This run uses the IHP SG13G2 PDK with a modified .lib file. The gates' delay, capacitance and power values were changed, so the results differ from those of the original IHP SG13G2. The other PDK files (.lef, .gds, wire RC) are unchanged.

$ cat config.mk
export PLATFORM = ihp-sg13g2
export DESIGN_NAME = menu_sprite_sequencer
export DESIGN_NICKNAME = d
export VERILOG_FILES = /design/src/rtl/menu_sprite_sequencer.sv
export SDC_FILE = /design/constraint.sdc
export NUM_CORES = 1
export LEC_CHECK = 0
export BUFFER_PORTS_ARGS = -buffer_cell sg13g2_buf_2
export CAP_MARGIN = 20
export CORE_AREA = 24 24 105 168
export DETAILED_ROUTE_END_ITERATION = 10
export DIE_AREA = 0 0 129 192
export GPL_ROUTABILITY_DRIVEN = 0
export LIB_FILES = /design/modified/sg13g2_stdcell_typ_1p20V_25C.lib
export PLACE_DENSITY = 0.89
export SLEW_MARGIN = 20
export SYNTH_ARGS = -nofsm -noshare
export SYNTH_HDL_FRONTEND = slang
export SYNTH_SLANG_ARGS = --single-unit
$ cat constraint.sdc
create_clock -name pixel_clk -period 6.8 [get_ports pixel_clk]
set_input_delay 2.04 -clock pixel_clk [delete_from_list [all_inputs] [get_ports pixel_clk]]
set_output_delay 2.04 -clock pixel_clk [all_outputs]
set_load 0.1 [all_outputs]
$ cat src/rtl/menu_sprite_sequencer.sv
// Pixel-domain read sequencer for the two-image menu sprite ROM.
// Turns scan position into ROM addresses via a per-frame row-base counter and alternates images.
module menu_sprite_sequencer #(
  parameter int unsigned IMG_W         = 450,
  parameter int unsigned IMG_H         = 370,
  parameter int unsigned X0            = 95,
  parameter int unsigned Y0            = 55,
  parameter int unsigned ADDR_W        = 19,
  parameter int unsigned IDX_W         = 5,
  parameter int unsigned TOGGLE_FRAMES = 30,
  parameter int unsigned COORD_W       = 10
) (
  input  logic               pixel_clk,
  input  logic               reset_n,
  input  logic [COORD_W-1:0] draw_x,
  input  logic [COORD_W-1:0] draw_y,
  input  logic               vde,
  input  logic               frame_start,
  input  logic               menu_en,
  input  logic               anim_en,
  output logic [ADDR_W-1:0]  rom_addr,
  input  logic [IDX_W-1:0]   rom_data0,
  input  logic [IDX_W-1:0]   rom_data1,
  output logic [IDX_W-1:0]   pix_idx,
  output logic               pix_valid,
  output logic               frame_sel,
  output logic               sync_err
);

  localparam int unsigned CNT_W = (TOGGLE_FRAMES > 1) ? $clog2(TOGGLE_FRAMES) : 1;

  localparam logic [COORD_W-1:0] X_LO     = COORD_W'(X0);
  localparam logic [COORD_W-1:0] X_HI     = COORD_W'(X0 + IMG_W - 1);
  localparam logic [COORD_W-1:0] Y_LO     = COORD_W'(Y0);
  localparam logic [COORD_W-1:0] Y_HI     = COORD_W'(Y0 + IMG_H - 1);
  localparam logic [ADDR_W-1:0]  ROW_STEP = ADDR_W'(IMG_W);
  localparam logic [ADDR_W-1:0]  TOTAL    = ADDR_W'(IMG_W * IMG_H);
  localparam logic [CNT_W-1:0]   CNT_LAST = CNT_W'(TOGGLE_FRAMES - 1);

  logic [ADDR_W-1:0]  r_rom_addr;
  logic               r_v1;
  logic               r_sel1;
  logic [IDX_W-1:0]   r_pix_idx;
  logic               r_pix_valid;
  logic [ADDR_W-1:0]  r_row_base;
  logic [CNT_W-1:0]   r_frame_cnt;
  logic               r_frame_sel;
  logic               r_sync_err;

  logic               w_in_win;
  logic [COORD_W-1:0] w_x_off;
  logic [ADDR_W-1:0]  w_addr_nxt;
  logic [IDX_W-1:0]   w_pix_nxt;
  logic [ADDR_W-1:0]  w_row_base_nxt;
  logic [CNT_W-1:0]   w_cnt_nxt;
  logic               w_sel_nxt;
  logic               w_err_nxt;

  // Sprite window qualification of the current scan position
  assign w_in_win = menu_en & vde
                  & (draw_x >= X_LO) & (draw_x <= X_HI)
                  & (draw_y >= Y_LO) & (draw_y <= Y_HI);
  assign w_x_off  = draw_x - X_LO;

  always_comb begin
    w_addr_nxt     = '0;
    w_pix_nxt      = '0;
    w_row_base_nxt = r_row_base;
    w_cnt_nxt      = r_frame_cnt;
    w_sel_nxt      = r_frame_sel;
    w_err_nxt      = r_sync_err;

    if (w_in_win && (r_row_base < TOTAL)) begin
      w_addr_nxt = r_row_base + ADDR_W'(w_x_off);
    end

    if (r_v1) begin
      w_pix_nxt = r_sel1 ? rom_data1 : rom_data0;
    end

    // Frame start realigns the row base; clearing beats a coincident row-end step
    if (frame_start) begin
      w_row_base_nxt = '0;
      if ((r_row_base != '0) && (r_row_base != TOTAL)) begin
        w_err_nxt = 1'b1;
      end
    end else if (w_in_win && (draw_x == X_HI) && (r_row_base < TOTAL)) begin
      w_row_base_nxt = r_row_base + ROW_STEP;
    end

    // Image selection only moves at frame boundaries or when the layer is disabled
    if (!menu_en) begin
      w_cnt_nxt = '0;
      w_sel_nxt = 1'b0;
    end else if (frame_start && anim_en) begin
      if (r_frame_cnt == CNT_LAST) begin
        w_cnt_nxt = '0;
        w_sel_nxt = ~r_frame_sel;
      end else begin
        w_cnt_nxt = r_frame_cnt + CNT_W'(1);
      end
    end
  end

  always_ff @(posedge pixel_clk) begin
    if (!reset_n) begin
      r_rom_addr  <= '0;
      r_v1        <= 1'b0;
      r_sel1      <= 1'b0;
      r_pix_idx   <= '0;
      r_pix_valid <= 1'b0;
      r_row_base  <= '0;
      r_frame_cnt <= '0;
      r_frame_sel <= 1'b0;
      r_sync_err  <= 1'b0;
    end else begin
      r_rom_addr  <= w_addr_nxt;
      r_v1        <= w_in_win;
      r_sel1      <= r_frame_sel;
      r_pix_idx   <= w_pix_nxt;
      r_pix_valid <= r_v1;
      r_row_base  <= w_row_base_nxt;
      r_frame_cnt <= w_cnt_nxt;
      r_frame_sel <= w_sel_nxt;
      r_sync_err  <= w_err_nxt;
    end
  end

  assign rom_addr  = r_rom_addr;
  assign pix_idx   = r_pix_idx;
  assign pix_valid = r_pix_valid;
  assign frame_sel = r_frame_sel;
  assign sync_err  = r_sync_err;

endmodule

$ cat ihp-sg13g2_excerpts/config.mk
# Excerpt of ihp-sg13g2/config.mk
# A value set with ?= is a default, which the design's own settings replace.
export DONT_USE_CELLS += \
sg13g2_lgcp_1 \
sg13g2_sighold \
sg13g2_slgcp_1 \
sg13g2_dfrbp_2
export IO_PLACER_V ?= Metal2
export IO_PLACER_H ?= Metal3
export CORE_MARGIN ?= 17.5
export PLACE_DENSITY ?= 0.65
export MIN_ROUTING_LAYER    ?= Metal2
export MAX_ROUTING_LAYER    ?= Metal5
$ cat ihp-sg13g2_excerpts/tech.lef
# Excerpt of ihp-sg13g2/lef/sg13g2_tech.lef
LAYER Metal2
  TYPE ROUTING ;
  DIRECTION VERTICAL ;
  PITCH 0.48 ;
  WIDTH 0.20 ;
END Metal2
LAYER Metal3
  TYPE ROUTING ;
  DIRECTION HORIZONTAL ;
  PITCH 0.42 ;
  WIDTH 0.20 ;
END Metal3
LAYER Metal4
  TYPE ROUTING ;
  DIRECTION VERTICAL ;
  PITCH 0.48 ;
  WIDTH 0.20 ;
END Metal4
LAYER Metal5
  TYPE ROUTING ;
  DIRECTION HORIZONTAL ;
  PITCH 0.42 ;
  WIDTH 0.20 ;
END Metal5
# Excerpt of ihp-sg13g2/lef/sg13g2_stdcell.lef
SITE CoreSite
  CLASS CORE ;
  SIZE 0.48 BY 3.78 ;
END CoreSite
$ cat ihp-sg13g2_excerpts/setRC.tcl
# Excerpt of ihp-sg13g2/setRC.tcl
# kohm/um and pF/um, for estimates until the routed wires are extracted.
set_layer_rc -layer Metal2 -resistance 2.53519E-03 -capacitance 1.69121E-04
set_layer_rc -layer Metal3 -resistance 1.54329E-03 -capacitance 1.82832E-04
set_layer_rc -layer Metal4 -resistance 6.31424E-04 -capacitance 1.66454E-04
set_layer_rc -layer Metal5 -resistance 6.84051E-04 -capacitance 8.57431E-05
set_wire_rc -signal -resistance 2.07259E-03 -capacitance 1.73072E-04
set_wire_rc -clock -resistance 2.48603E-03 -capacitance 1.44812E-04
$ cat ihp-sg13g2_excerpts/modified/cells.lib
/* modified .lib (not the original values) */
/* An excerpt, not the whole library; the values are the modified ones that the flow read. Cells:
   for some kinds of gate, the type with the most total area after synthesis. Some cells of the
   worst setup path after synthesis are included. Delay tables are given for some arcs of that path,
   cut to the rows and columns near its slews and loads. The other tables are samples, cut to their
   first index points. Other cells, attributes and tables are omitted. */
/* /design/modified/sg13g2_stdcell_typ_1p20V_25C.lib (modified) */
library (sg13g2_stdcell_typ_1p20V_25C) {
  delay_model : table_lookup;
  capacitive_load_unit (1,pf);
  leakage_power_unit : "1pW";
  time_unit : "1ns";
  voltage_unit : "1V";
  input_threshold_pct_fall : 50;
  input_threshold_pct_rise : 50;
  nom_voltage : 1.2;
  output_threshold_pct_fall : 50;
  output_threshold_pct_rise : 50;
  slew_lower_threshold_pct_fall : 20;
  slew_lower_threshold_pct_rise : 20;
  slew_upper_threshold_pct_fall : 80;
  slew_upper_threshold_pct_rise : 80;
  power_lut_template (POWER_7x7ds1) {
    variable_1 : input_transition_time;
    variable_2 : total_output_net_capacitance;
  }
  lu_table_template (TIMING_DELAY_7x7ds1) {
    variable_1 : input_net_transition;
    variable_2 : total_output_net_capacitance;
  }
  power_lut_template (passive_POWER_7x1ds1) {
    variable_1 : input_transition_time;
  }
  cell (sg13g2_a21oi_1) {
    area : 9.072;
    cell_leakage_power : 59.528;
    pin (Y) {
      direction : "output";
      function : "!((A1*A2)+B1)";
      max_capacitance : 0.3;
      timing () {
        related_pin : "A1";
        timing_sense : negative_unate;
        timing_type : combinational;
        cell_rise (TIMING_DELAY_7x7ds1) {
          index_1 ("0.0186, 0.0966");
          index_2 ("0.001, 0.0234");
          values ( \
            "0.0684889, 0.260906", \
            "0.106066, 0.308297" \
          );
        }
      }
    }
    pin (A1) {
      direction : "input";
      capacitance : 0.00455102;
      rise_capacitance : 0.00450874;
      fall_capacitance : 0.0045933;
    }
    pin (A2) {
      direction : "input";
      capacitance : 0.00460473;
      rise_capacitance : 0.00467469;
      fall_capacitance : 0.00453477;
    }
    pin (B1) {
      direction : "input";
      capacitance : 0.00434622;
      rise_capacitance : 0.00445269;
      fall_capacitance : 0.00423976;
    }
  }
  cell (sg13g2_a21oi_2) {
    area : 14.5152;
    pin (Y) {
      direction : "output";
      function : "!((A1*A2)+B1)";
      max_capacitance : 0.6;
      timing () {
        related_pin : "A1";
        timing_sense : negative_unate;
        timing_type : combinational;
        cell_fall (TIMING_DELAY_7x7ds1) {
          index_1 ("0.0966, 0.174, 0.3294, 0.6408");
          index_2 ("0.001, 0.0468");
          values ( \
            "0.0930369, 0.256464", \
            "0.117771, 0.310234", \
            "0.151764, 0.395466", \
            "0.199148, 0.522473" \
          );
        }
      }
    }
    pin (A1) {
      direction : "input";
      capacitance : 0.00877769;
      rise_capacitance : 0.00869475;
      fall_capacitance : 0.00886062;
    }
    pin (A2) {
      direction : "input";
      capacitance : 0.00918122;
      rise_capacitance : 0.00931875;
      fall_capacitance : 0.00904369;
    }
    pin (B1) {
      direction : "input";
      capacitance : 0.00851657;
      rise_capacitance : 0.00873029;
      fall_capacitance : 0.00830283;
    }
  }
  cell (sg13g2_and2_1) {
    area : 9.072;
    cell_leakage_power : 105.96;
    pin (X) {
      direction : "output";
      function : "(A*B)";
      max_capacitance : 0.3;
      timing () {
        related_pin : "A";
        timing_sense : positive_unate;
        timing_type : combinational;
        cell_rise (TIMING_DELAY_7x7ds1) {
          index_1 ("0.0186, 0.0966");
          index_2 ("0.001, 0.0234");
          values ( \
            "0.0808829, 0.1648", \
            "0.120154, 0.205259" \
          );
        }
      }
    }
    pin (A) {
      direction : "input";
      capacitance : 0.00287309;
      rise_capacitance : 0.00287514;
      fall_capacitance : 0.00287104;
    }
    pin (B) {
      direction : "input";
      capacitance : 0.00286582;
      rise_capacitance : 0.00292613;
      fall_capacitance : 0.0028055;
    }
  }
  cell (sg13g2_buf_8) {
    area : 23.5872;
    cell_leakage_power : 408.687;
    pin (X) {
      direction : "output";
      function : "A";
      max_capacitance : 2.4;
      timing () {
        related_pin : "A";
        timing_sense : positive_unate;
        timing_type : combinational;
        cell_fall (TIMING_DELAY_7x7ds1) {
          index_1 ("0.0186, 0.0966, 0.174");
          index_2 ("0.001, 0.1872, 0.312");
          values ( \
            "0.0806922, 0.164588, 0.210307", \
            "0.128253, 0.213697, 0.259493", \
            "0.159919, 0.248133, 0.293948" \
          );
        }
      }
    }
    pin (A) {
      direction : "input";
      capacitance : 0.00916538;
      rise_capacitance : 0.00931847;
      fall_capacitance : 0.00901231;
    }
  }
  cell (sg13g2_dfrbpq_1) {
    area : 48.9888;
    cell_leakage_power : 204.206;
    pin (Q) {
      direction : "output";
      function : "IQ";
      max_capacitance : 0.3;
      timing () {
        related_pin : "CLK";
        timing_sense : non_unate;
        timing_type : rising_edge;
        cell_rise (TIMING_DELAY_7x7ds1) {
          index_1 ("0.0186, 0.0966, 0.174");
          index_2 ("0.001, 0.0234");
          values ( \
            "0.251662, 0.356705", \
            "0.312152, 0.41812", \
            "0.353479, 0.459253" \
          );
        }
      }
    }
    pin (CLK) {
      direction : "input";
      capacitance : 0.00312974;
      rise_capacitance : 0.00335537;
      fall_capacitance : 0.0028665;
      internal_power () {
        rise_power (passive_POWER_7x1ds1) {
          index_1 ("0.0186, 0.0966");
          values ( \
            "0.00905838, 0.00874161" \
          );
        }
      }
    }
    pin (D) {
      direction : "input";
      capacitance : 0.00160417;
      rise_capacitance : 0.00159277;
      fall_capacitance : 0.00161558;
    }
    pin (RESET_B) {
      direction : "input";
      capacitance : 0.00574793;
      rise_capacitance : 0.00575915;
      fall_capacitance : 0.00573857;
    }
    ff (IQ,IQN) {
      clear : "RESET_B'";
      clocked_on : "CLK";
      next_state : "D";
    }
  }
  cell (sg13g2_inv_1) {
    area : 5.4432;
    cell_leakage_power : 34.6518;
    pin (Y) {
      direction : "output";
      function : "!(A)";
      max_capacitance : 0.3;
      timing () {
        related_pin : "A";
        timing_sense : negative_unate;
        timing_type : combinational;
        cell_rise (TIMING_DELAY_7x7ds1) {
          index_1 ("0.0186, 0.0966, 0.174");
          index_2 ("0.001, 0.0234, 0.039");
          values ( \
            "0.0277623, 0.114611, 0.172985", \
            "0.0537751, 0.171962, 0.232662", \
            "0.0667701, 0.217391, 0.28517" \
          );
        }
      }
    }
    pin (A) {
      direction : "input";
      capacitance : 0.00318287;
      rise_capacitance : 0.00324031;
      fall_capacitance : 0.00312544;
    }
  }
  cell (sg13g2_mux2_1) {
    area : 18.144;
    cell_leakage_power : 169.974;
    pin (X) {
      direction : "output";
      function : "(!S*A0)+(S*A1)";
      max_capacitance : 0.3;
      timing () {
        related_pin : "A0";
        timing_sense : positive_unate;
        timing_type : combinational;
        cell_rise (TIMING_DELAY_7x7ds1) {
          index_1 ("0.0186, 0.0966");
          index_2 ("0.001, 0.0234, 0.039");
          values ( \
            "0.074652, 0.141382, 0.183326", \
            "0.108209, 0.175254, 0.217289" \
          );
        }
      }
    }
    pin (A0) {
      direction : "input";
      capacitance : 0.00367033;
      rise_capacitance : 0.00372637;
      fall_capacitance : 0.00361427;
    }
    pin (A1) {
      direction : "input";
      capacitance : 0.00380769;
      rise_capacitance : 0.00386351;
      fall_capacitance : 0.00375186;
    }
    pin (S) {
      direction : "input";
      capacitance : 0.00666641;
      rise_capacitance : 0.0067275;
      fall_capacitance : 0.00660532;
    }
  }
  cell (sg13g2_nand2_1) {
    area : 7.2576;
    cell_leakage_power : 42.2477;
    pin (Y) {
      direction : "output";
      function : "!(A*B)";
      max_capacitance : 0.3;
    }
    pin (A) {
      direction : "input";
      capacitance : 0.00392486;
      rise_capacitance : 0.00398159;
      fall_capacitance : 0.00386814;
    }
    pin (B) {
      direction : "input";
      capacitance : 0.00405024;
      rise_capacitance : 0.0042106;
      fall_capacitance : 0.00388987;
    }
  }
  cell (sg13g2_nand4_1) {
    area : 10.8864;
    pin (Y) {
      direction : "output";
      function : "!(A*B*C*D)";
      max_capacitance : 0.3;
      timing () {
        related_pin : "B";
        timing_sense : negative_unate;
        timing_type : combinational;
        cell_rise (TIMING_DELAY_7x7ds1) {
          index_1 ("0.0966, 0.174, 0.3294");
          index_2 ("0.001, 0.0234, 0.039");
          values ( \
            "0.073661, 0.169952, 0.224556", \
            "0.0932624, 0.213375, 0.273578", \
            "0.118367, 0.281299, 0.356019" \
          );
        }
      }
      timing () {
        related_pin : "C";
        timing_sense : negative_unate;
        timing_type : combinational;
        cell_fall (TIMING_DELAY_7x7ds1) {
          index_1 ("0.0186, 0.0966, 0.174");
          index_2 ("0.001, 0.0234");
          values ( \
            "0.0974033, 0.31625", \
            "0.128953, 0.353135", \
            "0.150998, 0.385199" \
          );
        }
      }
    }
    pin (A) {
      direction : "input";
      capacitance : 0.0039046;
      rise_capacitance : 0.00394736;
      fall_capacitance : 0.00386183;
    }
    pin (B) {
      direction : "input";
      capacitance : 0.00409406;
      rise_capacitance : 0.00422549;
      fall_capacitance : 0.00396262;
    }
    pin (C) {
      direction : "input";
      capacitance : 0.00411954;
      rise_capacitance : 0.00426825;
      fall_capacitance : 0.00397082;
    }
    pin (D) {
      direction : "input";
      capacitance : 0.0040791;
      rise_capacitance : 0.00424493;
      fall_capacitance : 0.00391329;
    }
  }
  cell (sg13g2_nor2_1) {
    area : 7.2576;
    cell_leakage_power : 30.6817;
    pin (Y) {
      direction : "output";
      function : "!(A+B)";
      max_capacitance : 0.3;
      timing () {
        related_pin : "A";
        timing_sense : negative_unate;
        timing_type : combinational;
        cell_rise (TIMING_DELAY_7x7ds1) {
          index_1 ("0.0186, 0.0966");
          index_2 ("0.001, 0.0234, 0.039");
          values ( \
            "0.0427869, 0.176375, 0.26795", \
            "0.0669228, 0.208121, 0.300003" \
          );
        }
      }
      internal_power () {
        related_pin : "B";
        rise_power (POWER_7x7ds1) {
          index_1 ("0.0186, 0.0966");
          index_2 ("0.001, 0.0234");
          values ( \
            "0.00229732, 0.00272701", \
            "0.00221153, 0.00246651" \
          );
        }
      }
    }
    pin (A) {
      direction : "input";
      capacitance : 0.0040137;
      rise_capacitance : 0.00397608;
      fall_capacitance : 0.00405132;
    }
    pin (B) {
      direction : "input";
      capacitance : 0.00385316;
      rise_capacitance : 0.00395046;
      fall_capacitance : 0.00375585;
    }
  }
  cell (sg13g2_o21ai_1) {
    area : 9.072;
    cell_leakage_power : 93.7136;
    pin (Y) {
      direction : "output";
      function : "!((A1+A2)*B1)";
      max_capacitance : 0.3;
      timing () {
        related_pin : "A1";
        timing_sense : negative_unate;
        timing_type : combinational;
        cell_rise (TIMING_DELAY_7x7ds1) {
          index_1 ("0.0186, 0.0966, 0.174");
          index_2 ("0.0234, 0.039");
          values ( \
            "0.196792, 0.291266", \
            "0.225308, 0.320031", \
            "0.249713, 0.344783" \
          );
        }
      }
    }
    pin (A1) {
      direction : "input";
      capacitance : 0.0047876;
      rise_capacitance : 0.00491914;
      fall_capacitance : 0.00465607;
    }
    pin (A2) {
      direction : "input";
      capacitance : 0.00474365;
      rise_capacitance : 0.00500911;
      fall_capacitance : 0.0044782;
    }
    pin (B1) {
      direction : "input";
      capacitance : 0.00455767;
      rise_capacitance : 0.00468546;
      fall_capacitance : 0.00442989;
    }
  }
  cell (sg13g2_or2_2) {
    area : 10.8864;
    pin (X) {
      direction : "output";
      function : "(A+B)";
      max_capacitance : 0.6;
      timing () {
        related_pin : "A";
        timing_sense : positive_unate;
        timing_type : combinational;
        cell_rise (TIMING_DELAY_7x7ds1) {
          index_1 ("0.0966, 0.174, 0.3294, 0.6408");
          index_2 ("0.001, 0.0468");
          values ( \
            "0.163264, 0.272555", \
            "0.206118, 0.318645", \
            "0.268668, 0.387378", \
            "0.35756, 0.489373" \
          );
        }
      }
    }
    pin (A) {
      direction : "input";
      capacitance : 0.00297187;
      rise_capacitance : 0.00295769;
      fall_capacitance : 0.00298606;
    }
    pin (B) {
      direction : "input";
      capacitance : 0.00276319;
      rise_capacitance : 0.0028266;
      fall_capacitance : 0.00269978;
    }
  }
  cell (sg13g2_or3_1) {
    area : 12.7008;
    cell_leakage_power : 87.7846;
    pin (X) {
      direction : "output";
      function : "(A+B+C)";
      max_capacitance : 0.3;
    }
    pin (A) {
      direction : "input";
      capacitance : 0.00313902;
      rise_capacitance : 0.00315182;
      fall_capacitance : 0.00312623;
    }
    pin (B) {
      direction : "input";
      capacitance : 0.00305843;
      rise_capacitance : 0.0031029;
      fall_capacitance : 0.00301396;
    }
    pin (C) {
      direction : "input";
      capacitance : 0.00290773;
      rise_capacitance : 0.00302426;
      fall_capacitance : 0.0027912;
    }
  }
  cell (sg13g2_tiehi) {
    area : 7.2576;
    cell_leakage_power : 32.517;
    pin (L_HI) {
      direction : "output";
      function : "1";
    }
  }
  cell (sg13g2_xnor2_1) {
    area : 14.5152;
    cell_leakage_power : 85.6975;
    pin (Y) {
      direction : "output";
      function : "!(A^B)";
      max_capacitance : 0.3;
      timing () {
        related_pin : "A";
        timing_sense : non_unate;
        timing_type : combinational;
        cell_rise (TIMING_DELAY_7x7ds1) {
          index_1 ("0.0186, 0.0966");
          index_2 ("0.001, 0.0234");
          values ( \
            "0.0630995, 0.216241", \
            "0.0950478, 0.253556" \
          );
        }
      }
      internal_power () {
        related_pin : "B";
        rise_power (POWER_7x7ds1) {
          index_1 ("0.0186, 0.0966, 0.174");
          index_2 ("0.001, 0.0234, 0.039");
          values ( \
            "0.0105797, 0.0105357, 0.0102957", \
            "0.0101312, 0.0103409, 0.01029", \
            "0.0101387, 0.0103594, 0.0102863" \
          );
        }
      }
    }
    pin (A) {
      direction : "input";
      capacitance : 0.00781429;
      rise_capacitance : 0.00786042;
      fall_capacitance : 0.00776815;
    }
    pin (B) {
      direction : "input";
      capacitance : 0.00707275;
      rise_capacitance : 0.00710236;
      fall_capacitance : 0.00704314;
    }
  }
}
The following results are with the modified .lib, not the original.
# After elaboration in Yosys (flattened, before gate mapping)
# Cells that the tools add are included.
# word_totals
reg_bits,53
latch_bits,0
ram_bits,0
rom_bits,0
output_inout_bits,27
elab_cells,42
mem_count,0
# classes
n_addsub,4
n_mul,0
div_mod_pow,0
n_lt_le_gt_ge,5
eq_ne,3
shift,0
mux,2
bitwise,7
n_reduce_logical,12
# ops
op,n
19-bit by 10-bit adder with 19-bit output,1
19-bit by 9-bit adder with 19-bit output (second input constant),1
19-bit by 18-bit < comparator with 1-bit output (second input constant),1
19-bit by 18-bit != test with 1-bit output (second input constant),1
19-bit nonzero test,1
10-bit equality test (second input constant),1
10-bit by 6-bit greater-or-equal comparator with 1-bit output (second input constant),1
10-bit by 7-bit greater-or-equal comparator with 1-bit output (second input constant),1
10-bit <= comparator (second input constant),1
10-bit by 9-bit <= comparator with 1-bit output (second input constant),1
5-bit 2-to-1 mux,2
2-bit AND reduction,5
10-bit by 7-bit subtractor with 10-bit output (second input constant),1
5-bit by 1-bit adder with 5-bit output (second input constant),1
1-bit AND,5
5-bit equality test (second input constant),1
1-bit logical AND,5
1-bit NOT,2
2-bit OR reduction,1

# Longest topological paths before layout
# depth
word_depth,7
depth_mapped,12
mapped_depth_nobuf,9

# Worst setup path before layout
# Ideal clock, no wire load.
# synth_timing
path_kind,input to register
startpoint,in draw_x[1]
endpoint,reg r_rom_addr[11] (netlist: rom_addr[11])
setup_time_ns,0.212
arrival_time_ns,4.243
path_slack_ns,2.346
path_stages,10
n_path_buf,1
cell_sequence,buf_8 -> o21ai_1 -> a21oi_2 -> a221oi_1 -> or2_2 -> a221oi_1 -> nand4_1 -> nand4_1 -> a21o_1 -> a21oi_1
# synth_between
elab_chain_len,7
# synth_lines
element,line,text
start: declaration,15,"input logic [COORD_W-1:0] draw_x,"
branches (longest 7 deep; another with 19-bit by 10-bit adder with 19-bit output),-,
end signal: assignment,117,r_rom_addr <= w_addr_nxt;
end: declaration,40,logic [ADDR_W-1:0] r_rom_addr;
# Several ways; the timed one is not identified.
# A chain may end at the register's enable or synchronous reset.

# Worst setup path after layout
# layout_timing
startpoint,in draw_x[0]
endpoint,reg r_rom_addr[13] (netlist: rom_addr[13])
# Same word-level chain as after synthesis.

# The excerpt's cells in the synthesized netlist
# synth_cell_usage
cell_type,n,area_um2
dfrbpq_1,52,2547.4
xnor2_1,29,420.9
nor2_1,49,355.6
a21oi_1,35,317.5
o21ai_1,34,308.4
buf_8,11,259.5
nand2_1,34,246.8
nand4_1,13,141.5
and2_1,11,99.8
inv_1,16,87.1
mux2_1,3,54.4
a21oi_2,3,43.5
or3_1,3,38.1
or2_2,3,32.7
tiehi,1,7.3
other types (19),110,1192.0
all cells,407,6152.6

# Cell delays on the worst setup path before layout
# Ideal clock, no wire load.
# synth_path_start
path_kind,input to register
port_arrival_ns,2.0400
# synth_arcs
cell_type,pins,edges,input_transition_ns,load_cap_pF,cell_delay_ns
buf_8,A to X,fall to fall,0.0000,0.0307,0.0827
o21ai_1,A1 to Y,fall to rise,0.0338,0.0311,0.2491
a21oi_2,A1 to Y,rise to fall,0.2950,0.0122,0.2013
a221oi_1,A1 to Y,fall to rise,0.1442,0.0108,0.3462
or2_2,A to X,rise to rise,0.2982,0.0169,0.2969
a221oi_1,B1 to Y,rise to fall,0.0862,0.0107,0.1725
nand4_1,B to Y,fall to rise,0.1653,0.0071,0.1232
nand4_1,C to Y,rise to fall,0.0927,0.0230,0.3474
a21o_1,A2 to X,fall to fall,0.3470,0.0046,0.2916
a21oi_1,A1 to Y,fall to rise,0.0560,0.0016,0.0917
# synth_path_end
arrival_time_ns,4.2426
required_time_ns,6.5883
path_slack_ns,2.3458

The following results are with the modified .lib, not the original.
==> key figures <==
Critical path
  – Crit path launch type: input port
  – CP delay by family, top: simple AND/OR/NAND/NOR gates
  – Buf/Inv on CP: 1
  – CP max-delay cell: nand3_1
  – Most frequent cell on the critical path: a221oi_1
  – Setup CP Type: input port to flip-flop
  – CP endpoint kind: flip-flop
  – CP required: between 6000 and 7000 ps
  – CP max stage delay: 380 ps
  – Worst Path Max Fanout: 8
  – Critical Path, Cell by Cell: buf_2 -> nand3_1 -> nand2b_1 -> a221oi_1 -> or2_2 -> a221oi_1 -> nand4_1 -> and4_1 -> or3_1 -> a21oi_1
  – Worst Path Arrival: 4670 ps

Clock tree
  – Cells resized by post-CTS repair: 0
  – Clk pin slew, worst setup/hold paths: 40 ps
  – Max Root-Sink Buffers: 2
  – H-Tree Depth: 3
  – Post-CTS setup buffers: 0
  – Total CTS buffers: 9
  – Sink Count: 52
  – CTS tree: done
  – Cts hold-fix bufs: 0
  – Clock Latency Late Sink: between 200 and 250 ps
  – Root Driver: buf_8

Pwr
  – Internal power: around 0.43 mW
  – P_leak: roughly 160 nW
  – Worst VDD drop: 0.734 mV
  – Switching Fraction: between 20% and 30%
  – Psw: around 0.11 mW
  – Power per standard cell area: 77.8 nW/µm²
  – Comb power frac: roughly 8.6%
  – Flop pwr share: a little over three fifths
  – Part of the power in the clock network: roughly 29%

Synthesis
  – XOR/XNOR Fraction of Synth Area: a little under a tenth
  – Synth Warn #: 1
  – Fraction of synthesized area in multiplexers: less than 1%
  – Post-synthesis compound-gate area fraction: a little over an eighth
  – Post-synthesis cell area: approximately 6200 µm²
  – Yosys reg bits: 52
  – Post-synthesis sequential area ratio: 41.4%
  – Cells after Synth: just over 400
  – Simple-gate share of the synthesized area: 25.9%
  – Synth unique cells: 34
  – Main synth FF type: dfrbpq_1
  – Main combinational cell family by area after synthesis: simple AND/OR/NAND/NOR gates
  – Post-Syn Area per Cell: approximately 15 µm²

STA
  – Hold Vio Cnt, Final: 0
  – Slew Limit Fails: 0
  – Period utilization: 68.4%
  – Max Freq: 0.215 GHz
  – Max-fanout violation count: 0
  – RSZ-0062 raised after global routing: no
  – Setup_tns: 0 ps
  – Max_slew headroom: approximately 80%
  – Setup-failing EPs final: 0
  – Final worst path period need: ~4700 ps
  – Worst clock skew: roughly 5.0 ps
  – Slew @ Worst Pin: about 460 ps

Final layout
  – Commonest non-fill, non-tap cell in the layout: buf_2
  – Share of cells above drive strength 1: ~15%
  – Post-Layout Inst Area: 6980 µm²
  – Fin util: 61.9%
  – NumNets Final: 554
  – Most frequent cells in the layout: buf_2 (62), dfrbpq_1 (52), tiehi (52)
  – Area growth syn-to-layout: 13.5%
  – Antenna diodes: 0

Floorplanning
  – Number of I/O pins: 63
  – Die H: 192 µm
  – Row count: 37
  – DIE AREA: about 25000 µm²
  – Initial core utilization: a little over half
  – Core area: roughly 11000 µm²
  – Die width: about 130 µm
  – Tap cells: 0

Worst hold path
  – HP Class: flip-flop to flip-flop

Route
  – Final ANT Viol Nets: 0
  – Drt drc: 0
  – Routed length on Metal2: just under 7 mm
  – Vias/cell: ~6
  – Routed via count: approximately 3100
  – Detailed Routing Iterations Pass 1: 4
  – Metal3 WL: ~4 mm
  – Avg WL per Cell: about 22 µm
  – DRT iter0 DRCs: 280
  – Routed WL: 11.6 mm
  – Metal4 wire len: between 700 and 800 µm

Run
  – Number of max-cap violations: 0

Global routing
  – Pin count of the biggest net entering global routing: 9
  – Vias in the first global route: roughly 2900
  – First-pass GRT wire length: 18.4 mm
  – Initial antenna violation count: 0
  – Total track usage: between 6 and 7%
  – Total gr overflow: 0

Placed design
  – Number of I/O port buffers: slightly above 60
  – Post-DP HPWL: 9.52 mm
  – Cell Area, Placed: 6750 µm²

Outcome
  – Status: finished clean
synth_stat cells (7+ instances only):
| master | count | share of area (%) |
|---|---|---|
| nor3_1 | 11 | 1.6 |
| buf_8 | 11 | 4.2 |
| and2_1 | 11 | 1.6 |
| xnor2_1 | 29 | 6.8 |
| buf_1 | 13 | 1.5 |
| nor2_1 | 49 | 5.8 |
| o21ai_1 | 34 | 5.0 |
| nand2b_1 | 10 | 1.5 |
| nand4_1 | 13 | 2.3 |
| nand2_1 | 34 | 4.0 |
| nand3_1 | 15 | 2.2 |
| a21oi_1 | 35 | 5.2 |
| nor2b_1 | 7 | 1.0 |
| inv_1 | 16 | 1.4 |
| xor2_1 | 10 | 2.4 |
| nor4_1 | 7 | 1.2 |
| dfrbpq_1 | 52 | 41 |
cells by family (layout without fill, tap and decap cells):
kind of cell,after synthesis,after routing
AND/OR/NAND/NOR,180,180
flip-flops,52,52
AO/OA/AOI/OAI,83,83
buffers and inverters,48,110
other,2,53
multiplexers,3,3
XOR/XNOR,39,39
area by class of cell:
type / count / area [µm²]
flip-flops and latches: 52 / 2550
multi-input cells: 305 / 3030
repair buffers: 79 / 686
clock inverters: 4 / 21.8
inverters: 18 / 102
tie cells: 53 / 385
clock buffers: 9 / 212
fillers: 611 / 4300
stage by stage:
step	worst slack [ps]	cells	hold slack, ps	power [mW]
6_report	2150	520	472	0.543
3_5_place_dp	1940	507	458	0.390
3_3_place_gp	2020	507	458	0.388
5_1_grt	1870	520	509	0.564
2_1_floorplan	2350	458	435	0.380
4_1_cts	2210	520	476	0.548
flip-flops by register name, indices dropped and copies added (netlist names):
signal,flops
rom_addr,19
r_row_base,18
pix_idx,5
r_frame_cnt,5
frame_sel,1
pix_valid,1
r_sel1,1
r_v1,1
sync_err,1
power by group through the flow:
stage          Combinational (mW)  Clock (mW)  Sequential (mW)
2_1_floorplan              0.0324           0            0.347
3_3_place_gp               0.0442           0            0.344
3_5_place_dp               0.0455           0            0.344
4_1_cts                    0.0456       0.163            0.340
5_1_grt                    0.0510       0.174            0.339
6_report                   0.0465       0.157            0.340
path summary, 6_finish.rpt:
check | from | to | slack [ps] | cells past startpoint
setup / recovery | draw_x[0] | rom_addr[13] | 2150 | 10
hold / removal | sync_err | sync_err | 470 | 2
setup reg to reg | r_row_base[1] | rom_addr[13] | 3630 | 9
hold reg to reg | sync_err | sync_err | 470 | 2
layer usage:
metal / up-vias / GRT usage, % / part of all wire [%]
Metal3: 145 / 8.20 / 34
Metal2: 1351 / 19.8 / 59
Metal4: 0 / 0.149 / 6.9
Metal5: - / 0 / 0
Metal1: 1589 / - / -
worst register-to-register path, delay by kind of cell, from the launching register on:
kind	cells	stage delay [ps]
and+or+nand+nor	4	1240
AOI/OAI and AO/OA	5	1230
DFF	1	490
Power figures use the tool's default switching activity.
